--- src/rtl/dmem_arbiter_pkg.sv ---
`default_nettype none
// ============================================================================
//  Module   : dmem_arbiter_pkg
//  Purpose  : Shared types for the data-memory arbiter and its load tracker:
//             request bundle, load owner identity and tracker entry states.
//  Revision : 1.0 - initial release
// ============================================================================
package dmem_arbiter_pkg;

  // Which requester issued a load; the value doubles as the port index.
  typedef enum logic {
    OWNER_RETIRE = 1'b0,
    OWNER_DBG    = 1'b1
  } dmem_owner_t;

  // Lifecycle of one load-tracker entry.
  typedef enum logic [1:0] {
    FREE    = 2'd0,
    PENDING = 2'd1,
    DROPPED = 2'd2
  } ld_entry_state_t;

  // One memory request as presented by a requester.
  typedef struct packed {
    logic        rd_en;
    logic [3:0]  wr_en;
    logic [31:0] addr;
    logic [31:0] data;
  } dmem_req_t;

  localparam dmem_req_t C_REQ_IDLE = '0;

  // A request with neither load nor store strobes is a no-op.
  function automatic logic req_is_access(input dmem_req_t r);
    return r.rd_en || (|r.wr_en);
  endfunction

endpackage
`default_nettype wire

--- src/rtl/dmem_ld_tracker.sv ---
`default_nettype none
// ============================================================================
//  Module   : dmem_ld_tracker
//  Purpose  : Tracks outstanding loads and routes memory responses back to
//             the requester that issued them, oldest matching entry first.
//  Ports    : clk, rst            - clock, asynchronous active-high reset
//             flush               - drops every pending port-0 load
//             alloc/alloc_owner/alloc_idx - new load to record
//             rsp_valid/rsp_idx/rsp_data  - memory response
//             has_free            - a load could be accepted this cycle
//             resp_valid/resp_data - registered response to the requesters
//  Revision : 1.0 - initial release
// ============================================================================
module dmem_ld_tracker
  import dmem_arbiter_pkg::*;
#(
  parameter int  MAX_OUTSTANDING = 4,
  parameter int  AW              = 10,
  parameter bit  STRICT_RESP     = 1'b1
) (
  input  logic              clk,
  input  logic              rst,
  input  logic              flush,
  input  logic              alloc,
  input  dmem_owner_t       alloc_owner,
  input  logic [AW-1:0]     alloc_idx,
  input  logic              rsp_valid,
  input  logic [AW-1:0]     rsp_idx,
  input  logic [31:0]       rsp_data,
  output logic              has_free,
  output logic [1:0]        resp_valid,
  output logic [31:0]       resp_data
);

  localparam int AGE_W = $clog2(2 * MAX_OUTSTANDING);
  localparam int IDX_W = $clog2(MAX_OUTSTANDING);

  ld_entry_state_t   r_state     [MAX_OUTSTANDING];
  ld_entry_state_t   w_state_nxt [MAX_OUTSTANDING];
  dmem_owner_t       r_owner     [MAX_OUTSTANDING];
  logic [AW-1:0]     r_idx       [MAX_OUTSTANDING];
  logic [AGE_W-1:0]  r_age       [MAX_OUTSTANDING];
  logic [AGE_W-1:0]  r_age_ctr;

  logic              w_hit;
  logic [IDX_W-1:0]  w_hit_sel;
  logic              w_deliver;
  logic              w_alloc_ok;
  logic [IDX_W-1:0]  w_alloc_sel;
  logic [1:0]        r_resp_valid;
  logic [31:0]       r_resp_data;

  // Ages wrap modulo 2*MAX_OUTSTANDING; at most MAX_OUTSTANDING are live, so
  // the sign of the modular difference tells which one was allocated first.
  function automatic logic is_older(input logic [AGE_W-1:0] a,
                                    input logic [AGE_W-1:0] b);
    logic [AGE_W-1:0] d;
    d = a - b;
    return d[AGE_W-1];
  endfunction

  // Response match: oldest live entry carrying the returned word index.
  always_comb begin
    w_hit     = 1'b0;
    w_hit_sel = '0;
    for (int i = 0; i < MAX_OUTSTANDING; i++) begin
      if (rsp_valid && (r_state[i] != FREE) && (r_idx[i] == rsp_idx)) begin
        if (!w_hit || is_older(r_age[i], r_age[w_hit_sel])) begin
          w_hit     = 1'b1;
          w_hit_sel = IDX_W'(i);
        end
      end
    end
  end

  // A flush in the same cycle discards a response aimed at port 0.
  assign w_deliver = w_hit && (r_state[w_hit_sel] == PENDING) &&
                     !(flush && (r_owner[w_hit_sel] == OWNER_RETIRE));

  // Lowest free entry, counting the one this cycle's response releases, so a
  // full tracker can accept a load in the same cycle a response returns.
  always_comb begin
    w_alloc_ok  = 1'b0;
    w_alloc_sel = '0;
    for (int i = MAX_OUTSTANDING - 1; i >= 0; i--) begin
      if ((r_state[i] == FREE) || (w_hit && (w_hit_sel == IDX_W'(i)))) begin
        w_alloc_ok  = 1'b1;
        w_alloc_sel = IDX_W'(i);
      end
    end
  end

  assign has_free = w_alloc_ok;

  // Entry next-state: release, then drop on flush, then allocate.
  always_comb begin
    for (int i = 0; i < MAX_OUTSTANDING; i++) begin
      w_state_nxt[i] = r_state[i];
      if (w_hit && (w_hit_sel == IDX_W'(i))) begin
        w_state_nxt[i] = FREE;
      end else if (flush && (r_state[i] == PENDING) &&
                   (r_owner[i] == OWNER_RETIRE)) begin
        w_state_nxt[i] = DROPPED;
      end
      if (alloc && w_alloc_ok && (w_alloc_sel == IDX_W'(i))) begin
        w_state_nxt[i] = PENDING;
      end
    end
  end

  always_ff @(posedge clk or posedge rst) begin
    if (rst) begin
      for (int i = 0; i < MAX_OUTSTANDING; i++) begin
        r_state[i] <= FREE;
        r_owner[i] <= OWNER_RETIRE;
        r_idx[i]   <= '0;
        r_age[i]   <= '0;
      end
      r_age_ctr    <= '0;
      r_resp_valid <= '0;
      r_resp_data  <= '0;
    end else begin
      for (int i = 0; i < MAX_OUTSTANDING; i++) begin
        r_state[i] <= w_state_nxt[i];
      end
      if (alloc && w_alloc_ok) begin
        r_owner[w_alloc_sel] <= alloc_owner;
        r_idx[w_alloc_sel]   <= alloc_idx;
        r_age[w_alloc_sel]   <= r_age_ctr;
        r_age_ctr            <= r_age_ctr + 1'b1;
      end
      r_resp_valid <= '0;
      if (w_deliver) begin
        r_resp_valid <= (r_owner[w_hit_sel] == OWNER_DBG) ? 2'b10 : 2'b01;
        r_resp_data  <= rsp_data;
      end
    end
  end

  // A response that matches nothing is ignored; flag it in simulation.
  always_ff @(posedge clk) begin
    if (STRICT_RESP && !rst) begin
      assert (!(rsp_valid && !w_hit))
        else $error("dmem_ld_tracker: response idx 0x%0h matches no entry", rsp_idx);
    end
  end

  assign resp_valid = r_resp_valid;
  assign resp_data  = r_resp_data;

endmodule
`default_nettype wire

--- src/rtl/dmem_arbiter.sv ---
`default_nettype none
// ============================================================================
//  Module   : dmem_arbiter
//  Purpose  : Round-robin sharing of the data-memory port between the retire
//             path (port 0) and the debug/DMA path (port 1), with load
//             tracking and flush cancellation of port-0 loads.
//  Ports    : clk, rst              - clock, asynchronous active-high reset
//             flush                 - mispredict; cancels port-0 traffic
//             req_*                 - per-port request, req_ready = grant
//             resp_valid/resp_data  - registered load return
//             dmem_*                - registered strobe to memory / response
//  Revision : 1.0 - initial release
// ============================================================================
module dmem_arbiter
  import dmem_arbiter_pkg::*;
#(
  parameter int MAX_OUTSTANDING = 4,
  parameter int MEM_DEPTH       = 1024,
  parameter int AW              = $clog2(MEM_DEPTH),
  parameter bit STRICT_RESP     = 1'b1
) (
  input  logic             clk,
  input  logic             rst,
  input  logic             flush,
  input  logic [1:0]       req_valid,
  output logic [1:0]       req_ready,
  input  logic [1:0][3:0]  req_wr_en,
  input  logic [1:0]       req_rd_en,
  input  logic [1:0][31:0] req_addr,
  input  logic [1:0][31:0] req_data,
  output logic [1:0]       resp_valid,
  output logic [31:0]      resp_data,
  output logic [3:0]       dmem_wr_en,
  output logic             dmem_rd_en,
  output logic [31:0]      dmem_addr,
  output logic [31:0]      dmem_data_out,
  input  logic             dmem_valid_in,
  input  logic [AW-1:0]    dmem_valid_addr_in,
  input  logic [31:0]      dmem_data_in
);

  logic       r_prio;      // port favoured when both are eligible
  dmem_req_t  r_issue;
  logic [1:0] w_elig;
  logic [1:0] w_grant;
  logic       w_gport;
  dmem_req_t  w_sel;
  dmem_req_t  w_issue;
  logic       w_alloc;
  logic       w_has_free;

  always_comb begin
    for (int p = 0; p < 2; p++) begin
      w_elig[p] = req_valid[p] && (!req_rd_en[p] || w_has_free);
    end
    if (flush) begin
      w_elig[0] = 1'b0;
    end

    w_grant = w_elig;
    if (&w_elig) begin
      w_grant = r_prio ? 2'b10 : 2'b01;
    end
    w_gport = w_grant[1];

    w_sel.rd_en = req_rd_en[w_gport];
    w_sel.wr_en = req_wr_en[w_gport];
    w_sel.addr  = req_addr[w_gport];
    w_sel.data  = req_data[w_gport];

    // No-op grants are accepted but put nothing on the memory port; loads
    // carry no write data.
    w_issue = C_REQ_IDLE;
    if ((|w_grant) && req_is_access(w_sel)) begin
      w_issue = w_sel;
      if (~|w_sel.wr_en) begin
        w_issue.data = '0;
      end
    end

    w_alloc = (|w_grant) && w_sel.rd_en;
  end

  always_ff @(posedge clk or posedge rst) begin
    if (rst) begin
      r_prio  <= 1'b0;
      r_issue <= C_REQ_IDLE;
    end else begin
      if (|w_grant) begin
        r_prio <= ~w_gport;
      end
      r_issue <= w_issue;
    end
  end

  dmem_ld_tracker #(
    .MAX_OUTSTANDING (MAX_OUTSTANDING),
    .AW              (AW),
    .STRICT_RESP     (STRICT_RESP)
  ) u_trk (
    .clk         (clk),
    .rst         (rst),
    .flush       (flush),
    .alloc       (w_alloc),
    .alloc_owner (dmem_owner_t'(w_gport)),
    .alloc_idx   (w_sel.addr[AW+1:2]),
    .rsp_valid   (dmem_valid_in),
    .rsp_idx     (dmem_valid_addr_in),
    .rsp_data    (dmem_data_in),
    .has_free    (w_has_free),
    .resp_valid  (resp_valid),
    .resp_data   (resp_data)
  );

  assign req_ready     = w_grant;
  assign dmem_rd_en    = r_issue.rd_en;
  assign dmem_wr_en    = r_issue.wr_en;
  assign dmem_addr     = r_issue.addr;
  assign dmem_data_out = r_issue.data;

endmodule
`default_nettype wire

--- config.mk ---
export PLATFORM = ihp-sg13g2
export DESIGN_NAME = dmem_arbiter
export DESIGN_NICKNAME = d
export VERILOG_FILES = /design/src/rtl/dmem_arbiter_pkg.sv /design/src/rtl/dmem_ld_tracker.sv /design/src/rtl/dmem_arbiter.sv
export SDC_FILE = /design/constraint.sdc
export NUM_CORES = 1
export LEC_CHECK = 0
export ABC_CLOCK_PERIOD_IN_PS = 2900
export BUFFER_PORTS_ARGS = -buffer_cell sg13g2_buf_2
export CORE_UTILIZATION = 35
export CTS_CLUSTER_SIZE = 8
export DETAILED_ROUTE_END_ITERATION = 10
export PLACE_DENSITY_LB_ADDON = 0.2
export SLEW_MARGIN = 5
export SYNTH_ARGS = -nofsm -noshare
export SYNTH_HDL_FRONTEND = slang
export SYNTH_HIERARCHICAL = 1
export SYNTH_SLANG_ARGS = --single-unit
--- constraint.sdc ---
create_clock -name clk -period 2.9 [get_ports clk]
set_input_delay 0.725 -clock clk [delete_from_list [all_inputs] [get_ports clk]]
set_output_delay 0.725 -clock clk [all_outputs]
set_load 0.05 [all_outputs]
==> qor.csv, run 1 <==
metric;value;unit
avgViaCountPerCell;5.87;
r2r-start;u_trk/r_state[7];
timing.slew.headroom;88.9;%
synthMostInstantiatedCell;dfrbpq_1;
syn_inst;835;
synthTopCellsByCount;171 x dfrbpq_1, 97 x mux2_1, 89 x o21ai_1;
numPortBuffers;290;
clock_skew;0.00890;ns
synth_top_area_share;52.1;%
diodes;0;
cp-start-kind;input port;
p_sw_share;27.0;%
p_int;6.61;mW
hold_viol;0;
dr.first_iter.drc_count;407;
boundaryPins;291;
htree_levels;5;
seq_area_frac_synth;52.1;%
core_area;45300;um^2
synth.distinct_cells;38;
syn-cell-area;16100;um^2
antenna_found_initial;0;
crit_start;dmem_valid_addr_in[1];
path_max_fanout;7;
wire_per_inst;31.0;um
start_util;35.5;%
finalNetCount;1559;
fillers;2613;
ys_warn_count;4;
fmax;336;MHz
critPathArrivalTime;3.23;ns
synth-seq-cells;171;
report.final.slew_viol_count;0;
cts-root-buf;buf_8;
hold_ws;0.314;ns
p_leak;1600;nW
drtPass1Iterations;4;
drv_fanout;1;
cp_top_family;simple AND/OR/NAND/NOR gates;
die_area;62200;um^2
outcome;complete, but fails checks;
pwr-share-seq;47.0;%
multi_input_area;6880;um^2
ys.flop_type;dfrbpq_1;
pwr-share-clk;26.7;%
die_w;249;um
syn_avg_cell_area;19.3;um^2
yosysTopAreaCell;dfrbpq_1;
switching_power;2.44;mW
finalCoreUtilization;49.3;%
numCtsBuffers;49;
cp_num_buf_inv;7;
fin_crit_sh;103;%
fin_area;22400;um^2
cts_buffer_depth;3;
critPathSlowestCell;or4_1;
drtAntennaViolNets;0;
yosys-top-cells-area;dfrbpq_1 52%, mux2_1 11%, o21ai_1 5.0%, nand3_1 4.7%, xor2_1 3.7%;
power.density;405;nW/um^2
violations;fanout limit, setup timing;
cts_num_sinks;171;
register_area;8380;um^2
drc_errors;0;
rows;56;
drt_wl_total;42800;um
p_comb_share;26.3;%
overflow;0;
place.gp.congestion;0.609;
end_kind;register;
syn_to_final_growth;39.0;%
clk_latency;0.37;ns
fin_crit;2.98;ns
r2r_slack;0.10;ns
worst_slack;-0.0780;ns
min-delay-start;u_trk/resp_data[10];
cp.required;3.15;ns
critPathKind;input port to register;
worstHoldPathType;register to register;
syn-num-nets;1021;
setup_viol;61;
crit_chain;buf_16, xor2_1, buf_2, nor4_2, nand3_1, a21oi_2, buf_2, buf_1, mux2_1, nand3_1, o21ai_1, nor4_2, and3_2, o21ai_1, buf_1, nor2b_2, or4_1, buf_8, buf_16, mux2_1;
grt_pass1_wl;62600;um
irDropWorstVdd;6.32;mV
die_h;249;um
fin_tns_setup;-3.05;ns
taps;0;
via_count;8116;
slowest_delay;0.24;ns
max_cap_viol_count;0;
drive_above_1_share;33.1;%
grt_pass1_vias;8644;
grt_setup_unrepaired;true;
finalPower;9.06;mW
track_usage;8.92;%
cts_tree;done;
tightestPinTransition;0.277;ns
grt_max_degree;17;
clk_pin_slew;0.03;ns
dp.final_hpwl;34200;um
place_area;19700;um^2
layer usage:
layer	global-route usage, %	up-vias	wire, um
Metal5	0	-	5
Metal4	0	2	879
Metal3	15.7	139	20900
Metal2	20.3	3753	21100
Metal1	-	4222	-
power by group through the flow:
stage	Sequential, mW	Combinational [mW]	Clock, mW
floorplan	4.56	1.21	0
global placement	4.28	2.25	0
detailed placement	4.28	2.25	0
CTS	4.26	2.31	2.45
global route	4.30	2.57	2.57
finish	4.26	2.38	2.42
layout by cell type (no fill, tap or decap), drive strengths merged:
cell type,count
a21oi,57
nand3b,1
nand2,35
buf,604
and2,7
nor2,23
nand2b,16
inv,31
dfrbpq,171
nand4,5
nand3,84
xor2,41
or4,4
xnor2,6
or3,2
nor2b,9
a22oi,43
and3,7
o21ai,89
nor3,13
a221oi,6
and4,2
a21o,7
mux2,97
nor4,21
or2,1
area by class of cell:
cell class | instances | share of cell area, %
multi-input cells | 576 | 30.8
repair buffers | 555 | 24.2
clock buffers | 49 | 6.73
inverters | 20 | 0.552
clock inverters | 11 | 0.268
flip-flops and latches | 171 | 37.5
flip-flops by register name, indices dropped and copies added (netlist names):
name	count
dmem_addr	32
dmem_data_out	32
dmem_rd_en	1
dmem_wr_en	4
r_prio	1
u_trk/r_age	12
u_trk/r_age_ctr	3
u_trk/r_idx	40
u_trk/r_owner	4
u_trk/r_state	8
u_trk/resp_data	32
u_trk/resp_valid	2
worst reg2reg max path, stage delays in order (launching register included):
cell      delay (ns)
dfrbpq_1        0.21
o21ai_1         0.13
buf_4           0.11
nor4_2          0.16
and3_1          0.18
a21oi_2         0.10
buf_1           0.11
buf_1           0.08
a21oi_2         0.07
o21ai_1         0.06
a21o_1          0.14
a221oi_1        0.20
buf_1           0.13
a21oi_2         0.07
o21ai_1         0.17
buf_1           0.11
a22oi_1         0.07
or4_1           0.25
buf_8           0.12
buf_2           0.09
mux2_1          0.13
final timing paths:
path,to,depth (start not counted)
min,u_trk/resp_data[10],1
min reg2reg,u_trk/resp_data[10],1
max,u_trk/r_idx[27],20
max in group asynchronous,u_trk/r_age[8],4
max reg2reg,u_trk/resp_data[5],20
min in group asynchronous,dmem_addr[28],2
logic make-up after synthesis:
kind of cell / synth area share (%)
and+or+nand+nor: 14.1
AOI/OAI and AO/OA: 13.2
xor gates and xnor gates: 4.24
buffers and inverters: 5.49
DFF: 52.1
muxes: 10.9
per-stage QoR:
step	cells	worst slack (ns)
after CTS	1363	-0.0197
after floorplan	835	-0.580
after global routing	1382	-0.193
after global placement	1267	-0.342
after detailed placement	1267	-0.401
final	1382	-0.0780
timing repair:
item / in CTS / in global routing
gates resized for setup: 28 / 46
pin swaps: 27 / 42
hold buffers: 0 / 0
setup endpoints to repair: 3 / 96
setup buffers: 37 / 33
No activity file was read; power rests on OpenSTA's default activity.
==> run 2: changes to the inputs <==
CORE_UTILIZATION = 25   (was 35)
==> run 2 against run 1 <==
Non-clock buffer count rose by 45. Via count rose by 2.5%. Worst setup slack got worse by 0.044 ns. Register-to-register slack got worse by 0.04 ns. Die area rose by 34%. Largest power group unchanged. Global-route usage fell by 1.7 points. Cell count rose by 3.3%. Sequential share of layout area fell by 0.92 points. Flip-flop and latch count did not move. Routed wire length rose by 8.3%. Combinational power rose by 11%. The flow still finishes with violations (fanout limit, setup timing). Maximum frequency fell by 1.5%.
==> qor.csv, run 2 (same netlist as run 1, synthesis figures left out) <==
metric;value;unit;change
outcome;complete, but fails checks;;
violations;fanout limit, setup timing;;
clk_latency;0.38;ns;about the same
cts_num_sinks;171;;unchanged
die_h;289;um;+16%
numCtsBuffers;49;;unchanged
min_path_cells;1;;unchanged
max_cap_viol_count;0;;unchanged
drv_fanout;1;;unchanged
cpMostUsedCell;mux2_1;;
crit_chain;buf_8, xor2_1, buf_2, nor4_2, and3_1, a21o_2, buf_1, mux2_1, mux2_1, and4_1, o21ai_1, and3_2, o21ai_1, buf_1, nor2b_2, nor4_2, buf_2, buf_8, mux2_1;;
cp-start-kind;input port;;
fin_area;22900;um^2;+2.5%
worst_slack;-0.122;ns;-0.0441 ns
grt_setup_unrepaired;true;;
hold_end;u_trk/resp_data[29];;
grt_max_degree;17;;unchanged
postCtsHoldBufs;0;;unchanged
finalPower;9.33;mW;+3.0%
wire_per_inst;32.5;um;+4.9%
track_usage;7.19;%;-1.7 points
worstHoldPathType;register to register;;
r2r_slack;0.06;ns;-0.04 ns
cts_tree;done;;
p_leak;2680;nW;+68%
cts_buffer_depth;3;;unchanged
start_util;25.5;%;-10 points
cp.required;3.16;ns;about the same
via_count;8322;;+2.5%
slowest_delay;0.20;ns;-0.04 ns
rows;66;;+18%
clk_pin_slew;0.03;ns;about the same
drc_errors;0;;unchanged
drive_above_1_share;33.9;%;+0.85 points
drt_wl_total;46400;um;+8.3%
critPathKind;input port to register;;
place_area;20300;um^2;+3.0%
fin_crit_sh;104;%;+1.5 points
hold_viol;0;;unchanged
die_w;289;um;+16%
grt_pass1_wl;67200;um;+7.4%
overflow;0;;unchanged
critPathSlowestCell;and3_2;;
irDropWorstVdd;10.6;mV;+68%
core_area;63100;um^2;+39%
report.final.slew_viol_count;0;;unchanged
grt_pass1_vias;8992;;+4.0%
reg2reg_depth;18;;-10%
tightestPinTransition;0.402;ns;+0.124 ns
crit_start;dmem_valid_addr_in[6];;
top_register;u_trk/r_idx;;
drtAntennaViolNets;0;;unchanged
finalNetCount;1604;;+2.9%
fillers;4014;;+54%
fmax;331;MHz;-1.5%
syn_to_final_growth;42.5;%;
path_max_fanout;8;;+1
fin_crit;3.02;ns;+0.0441 ns
htree_levels;5;;unchanged
critPathArrivalTime;3.28;ns;+0.05 ns
antenna_found_initial;0;;unchanged
numPortBuffers;290;;unchanged
min-delay-start;u_trk/resp_data[29];;
avgViaCountPerCell;5.83;;-0.70%
final_common_cell;buf_2;;
end_kind;register;;
cts-root-buf;buf_8;;
taps;0;;unchanged
drtPass1Iterations;4;;unchanged
largest_register_ffs;40;;unchanged
dp.final_hpwl;37700;um;+10%
boundaryPins;291;;unchanged
power.density;407;nW/um^2;+0.48%
finalCoreUtilization;36.3;%;-13 points
clock_skew;0.0106;ns;+0.00171 ns
setup_viol;69;;+13%
timing.slew.headroom;84.0;%;-5.0 points
dr.first_iter.drc_count;327;;-20%
r2r-start;u_trk/r_state[5];;
place.gp.congestion;0.609;;about the same
r2r_end;u_trk/r_idx[14];;
diodes;0;;unchanged
final_cell_mix;300 x buf_2, 230 x buf_1, 171 x dfrbpq_1;;
die_area;83300;um^2;+34%
## run 2: cell count changes in the layout (fill, tap and decap cells not counted), moves of 4 or more
cell and delta:
nor3_1 -4, buf_8 +22, buf_2 -4, buf_4 +10, buf_1 +23, nor3_2 +4, buf_16 -6
## run 2: final cells by class
type	instances	area [um^2]	area share, %
repair buffers	600	5940	25.9
flip-flops and latches	171	8380	36.6
clock inverters	11	59.9	0.261
clock buffers	49	1500	6.56
inverters	20	122	0.530
multi-input cells	576	6920	30.2
## run 2: power breakdown
part | internal (mW) | switching, mW
clock network | 1.65 | 0.798
registers | 3.99 | 0.242
logic | 1.15 | 1.50
total | 6.79 | 2.54
## run 2: worst max path at each step
stage,end,slack (ns),cells past startpoint
final,u_trk/r_idx[14],-0.12,19
after global routing,u_trk/r_idx[10],-0.21,19
after CTS,u_trk/r_owner[1],-0.02,17
after detailed placement,u_trk/resp_data[26],-0.45,19
after global placement,u_trk/resp_data[19],-0.42,19
after floorplan,u_trk/r_idx[10],-0.58,18
## run 2: routing by layer
metal | track usage, % | routed length, um | vias to the layer above
Metal5 | 0 | 11 | -
Metal4 | 0.0716 | 658 | 2
Metal3 | 13.0 | 23200 | 108
Metal2 | 15.9 | 22500 | 3895
Metal1 | - | - | 4317
## run 2: critical path, delay by kind of cell
| kind | cells | cell delay [ns] |
|---|---|---|
| AND/OR/NAND/NOR | 6 | 0.95 |
| buffers and inverters | 6 | 0.63 |
| multiplexers | 3 | 0.45 |
| AO/OA/AOI/OAI | 3 | 0.41 |
| XOR/XNOR | 1 | 0.12 |
## run 2: metrics by stage
stage                     instances  hold WS, ns  setup TNS (ns)  setup WS, ns
final                          1427        0.313           -3.59        -0.122
after global routing           1427        0.327          -13.33        -0.212
after CTS                      1405        0.316         -0.0506       -0.0163
after detailed placement       1302        0.306          -47.15        -0.450
after global placement         1302        0.309          -45.57        -0.420
after floorplan                 835        0.283          -24.25        -0.580
## run 2: repair_timing
action / CTS / global route
setup buffers: 45 / 32
gates cloned: 0 / 0
endpoints found under the setup margin: 49 / 126
resized for setup: 18 / 54
pin swaps: 15 / 33
==> run 3: changes to the inputs <==
PLACE_DENSITY_LB_ADDON = unset   (was 0.2)
==> run 3 against run 2 <==
The flow still finishes with violations (fanout limit, setup timing). Maximum frequency up 1.1%. Sequential share of layout area down 0.13 points. Combinational power down 4%. Register-to-register slack better by 0.02 ns. Clock skew down 0.0041 ns. First-iteration DRC count up 47%. Clock-buffer cell count unchanged. Highest routed layer unchanged. Critical path depth down 5.
==> qor.csv, run 3 (same netlist as run 1, synthesis figures left out) <==
metric;value;unit;change
drv_fanout;1;;unchanged
p_leak;2680;nW;about the same
finalPower;9.26;mW;-0.73%
wire_per_inst;31.6;um;-2.8%
reg2reg_depth;19;;+1
top_register;u_trk/r_idx;;
avgViaCountPerCell;5.99;;+2.7%
hold_ws;0.315;ns;+0.00196 ns
grt_setup_unrepaired;true;;
numPortBuffers;290;;unchanged
die_h;289;um;unchanged
tightestPinTransition;0.347;ns;-0.0553 ns
fmax;334;MHz;+1.1%
hold_end;u_trk/resp_data[14];;
hold_viol;0;;unchanged
drc_errors;0;;unchanged
numCtsBuffers;49;;unchanged
clk_latency;0.38;ns;about the same
final_common_cell;buf_2;;
finalNetCount;1585;;-1.2%
metal2_usage;16.1;%;+0.26 points
r2r-start;u_trk/r_state[5];;
start_util;25.5;%;unchanged
place_ws;-0.408;ns;+0.0414 ns
antenna_found_initial;0;;unchanged
critPathKind;input port to primary output;;
cts_num_sinks;171;;unchanged
via_count;8435;;+1.4%
dp.final_hpwl;35600;um;-5.6%
use_metal4;0.0767;%;+0.0051 points
worst_slack;-0.0898;ns;+0.0323 ns
setup_viol;54;;-22%
clock_skew;0.00650;ns;-0.00411 ns
timing.slew.headroom;86.2;%;+2.2 points
largest_register_ffs;40;;unchanged
taps;0;;unchanged
outcome;complete, but fails checks;;
cts-root-buf;buf_8;;
power.density;403;nW/um^2;-1.1%
dr.first_iter.drc_count;481;;+47%
rows;66;;unchanged
cp-start-kind;input port;;
drt_wl_total;44500;um;-4.1%
fin_crit_sh;103;%;-1.1 points
boundaryPins;291;;unchanged
track_usage;6.88;%;-0.32 points
max_cap_viol_count;0;;unchanged
core_area;63100;um^2;unchanged
postCtsHoldBufs;0;;unchanged
die_w;289;um;unchanged
violations;fanout limit, setup timing;;
busiest_layer;Metal2;;
report.final.slew_viol_count;0;;unchanged
htree_levels;5;;unchanged
clk_pin_slew;0.03;ns;about the same
place.gp.congestion;0.618;;+1.5%
min-delay-start;u_trk/resp_data[14];;
path_max_fanout;4;;-4
r2r_slack;0.08;ns;+0.02 ns
grtUsagemetal3;11.7;%;-1.3 points
critPathArrivalTime;2.26;ns;-1.02 ns
drive_above_1_share;34.6;%;+0.67 points
grt_pass1_vias;8989;;-0.033%
overflow;0;;unchanged
die_area;83300;um^2;unchanged
end_kind;primary output;;
drtAntennaViolNets;0;;unchanged
grt_pass1_wl;65900;um;-1.9%
drtPass1Iterations;5;;+1
final_cell_mix;307 x buf_2, 204 x buf_1, 171 x dfrbpq_1;;
min_path_cells;1;;unchanged
irDropWorstVdd;6.15;mV;-42%
fin_crit;2.99;ns;-0.0323 ns
worstHoldPathType;register to register;;
cts_buffer_depth;3;;unchanged
r2r_end;u_trk/r_idx[17];;
grt_max_degree;17;;unchanged
cp.required;2.17;ns;-0.99 ns
diodes;0;;unchanged
cts_tree;done;;
syn_to_final_growth;43.0;%;
==> run 3: worst max-delay path by stage <==
stage	from	endpoint	slack (ns)	cells past startpoint
6_report	dmem_valid_addr_in[3]	req_ready[0]	-0.09	14
5_1_grt	dmem_valid_addr_in[3]	req_ready[0]	-0.24	14
4_1_cts	dmem_valid_addr_in[4]	req_ready[0]	-0.05	14
3_5_place_dp	dmem_valid_in	u_trk/resp_data[16]	-0.41	18
3_3_place_gp	dmem_valid_in	u_trk/r_idx[22]	-0.36	17
2_1_floorplan	dmem_valid_addr_in[0]	u_trk/r_idx[10]	-0.58	18
==> run 3: per-stage QoR <==
step,instances,utilization (%),cell area (um^2),TNS [ns]
after floorplan,835,-,16400,-24.25
after global placement,1276,31.8,20100,-35.83
after detailed placement,1276,31.8,20100,-42.70
after CTS,1381,35.3,22300,-0.0508
after global routing,1408,36.4,23000,-13.42
final,1408,36.4,23000,-2.73
==> run 3: power by group <==
| part | internal, mW | switching (mW) | total, mW |
|---|---|---|---|
| clock | 1.65 | 0.797 | 2.45 |
| sequential | 3.99 | 0.276 | 4.26 |
| combinational | 1.10 | 1.45 | 2.55 |
| total | 6.73 | 2.52 | 9.26 |
==> run 3: area by class of cell <==
type | instances | area, um^2
timing repair buffer | 581 | 6050
inverter | 20 | 122
multi-input combinational | 576 | 6890
clock buffer | 49 | 1500
fill | 3984 | 40100
clock inverter | 11 | 59.9
sequential | 171 | 8380
==> run 3: repair_timing <==
item	4_1_cts	5_1_grt
pin swaps	28	43
gates resized for setup	41	53
setup buffers	48	40
endpoints found under the setup margin	24	126
==> run 3: layer usage <==
metal | wire length [um] | vias to the layer above
Metal4 | 1350 | 2
Metal5 | 2 | -
Metal2 | 22200 | 3940
Metal3 | 20900 | 206
Metal1 | - | 4287
==> run 3: critical path, cell delays in order <==
cell and delay (ns):
buf_16 0.05, buf_8 0.06, xor2_1 0.18, nor4_2 0.09, nand4_1 0.08, buf_2 0.09
nand3_1 0.11, inv_1 0.07, nand3_1 0.13, buf_8 0.12, nand2b_2 0.12, a221oi_1 0.19
buf_2 0.15, buf_8 0.09
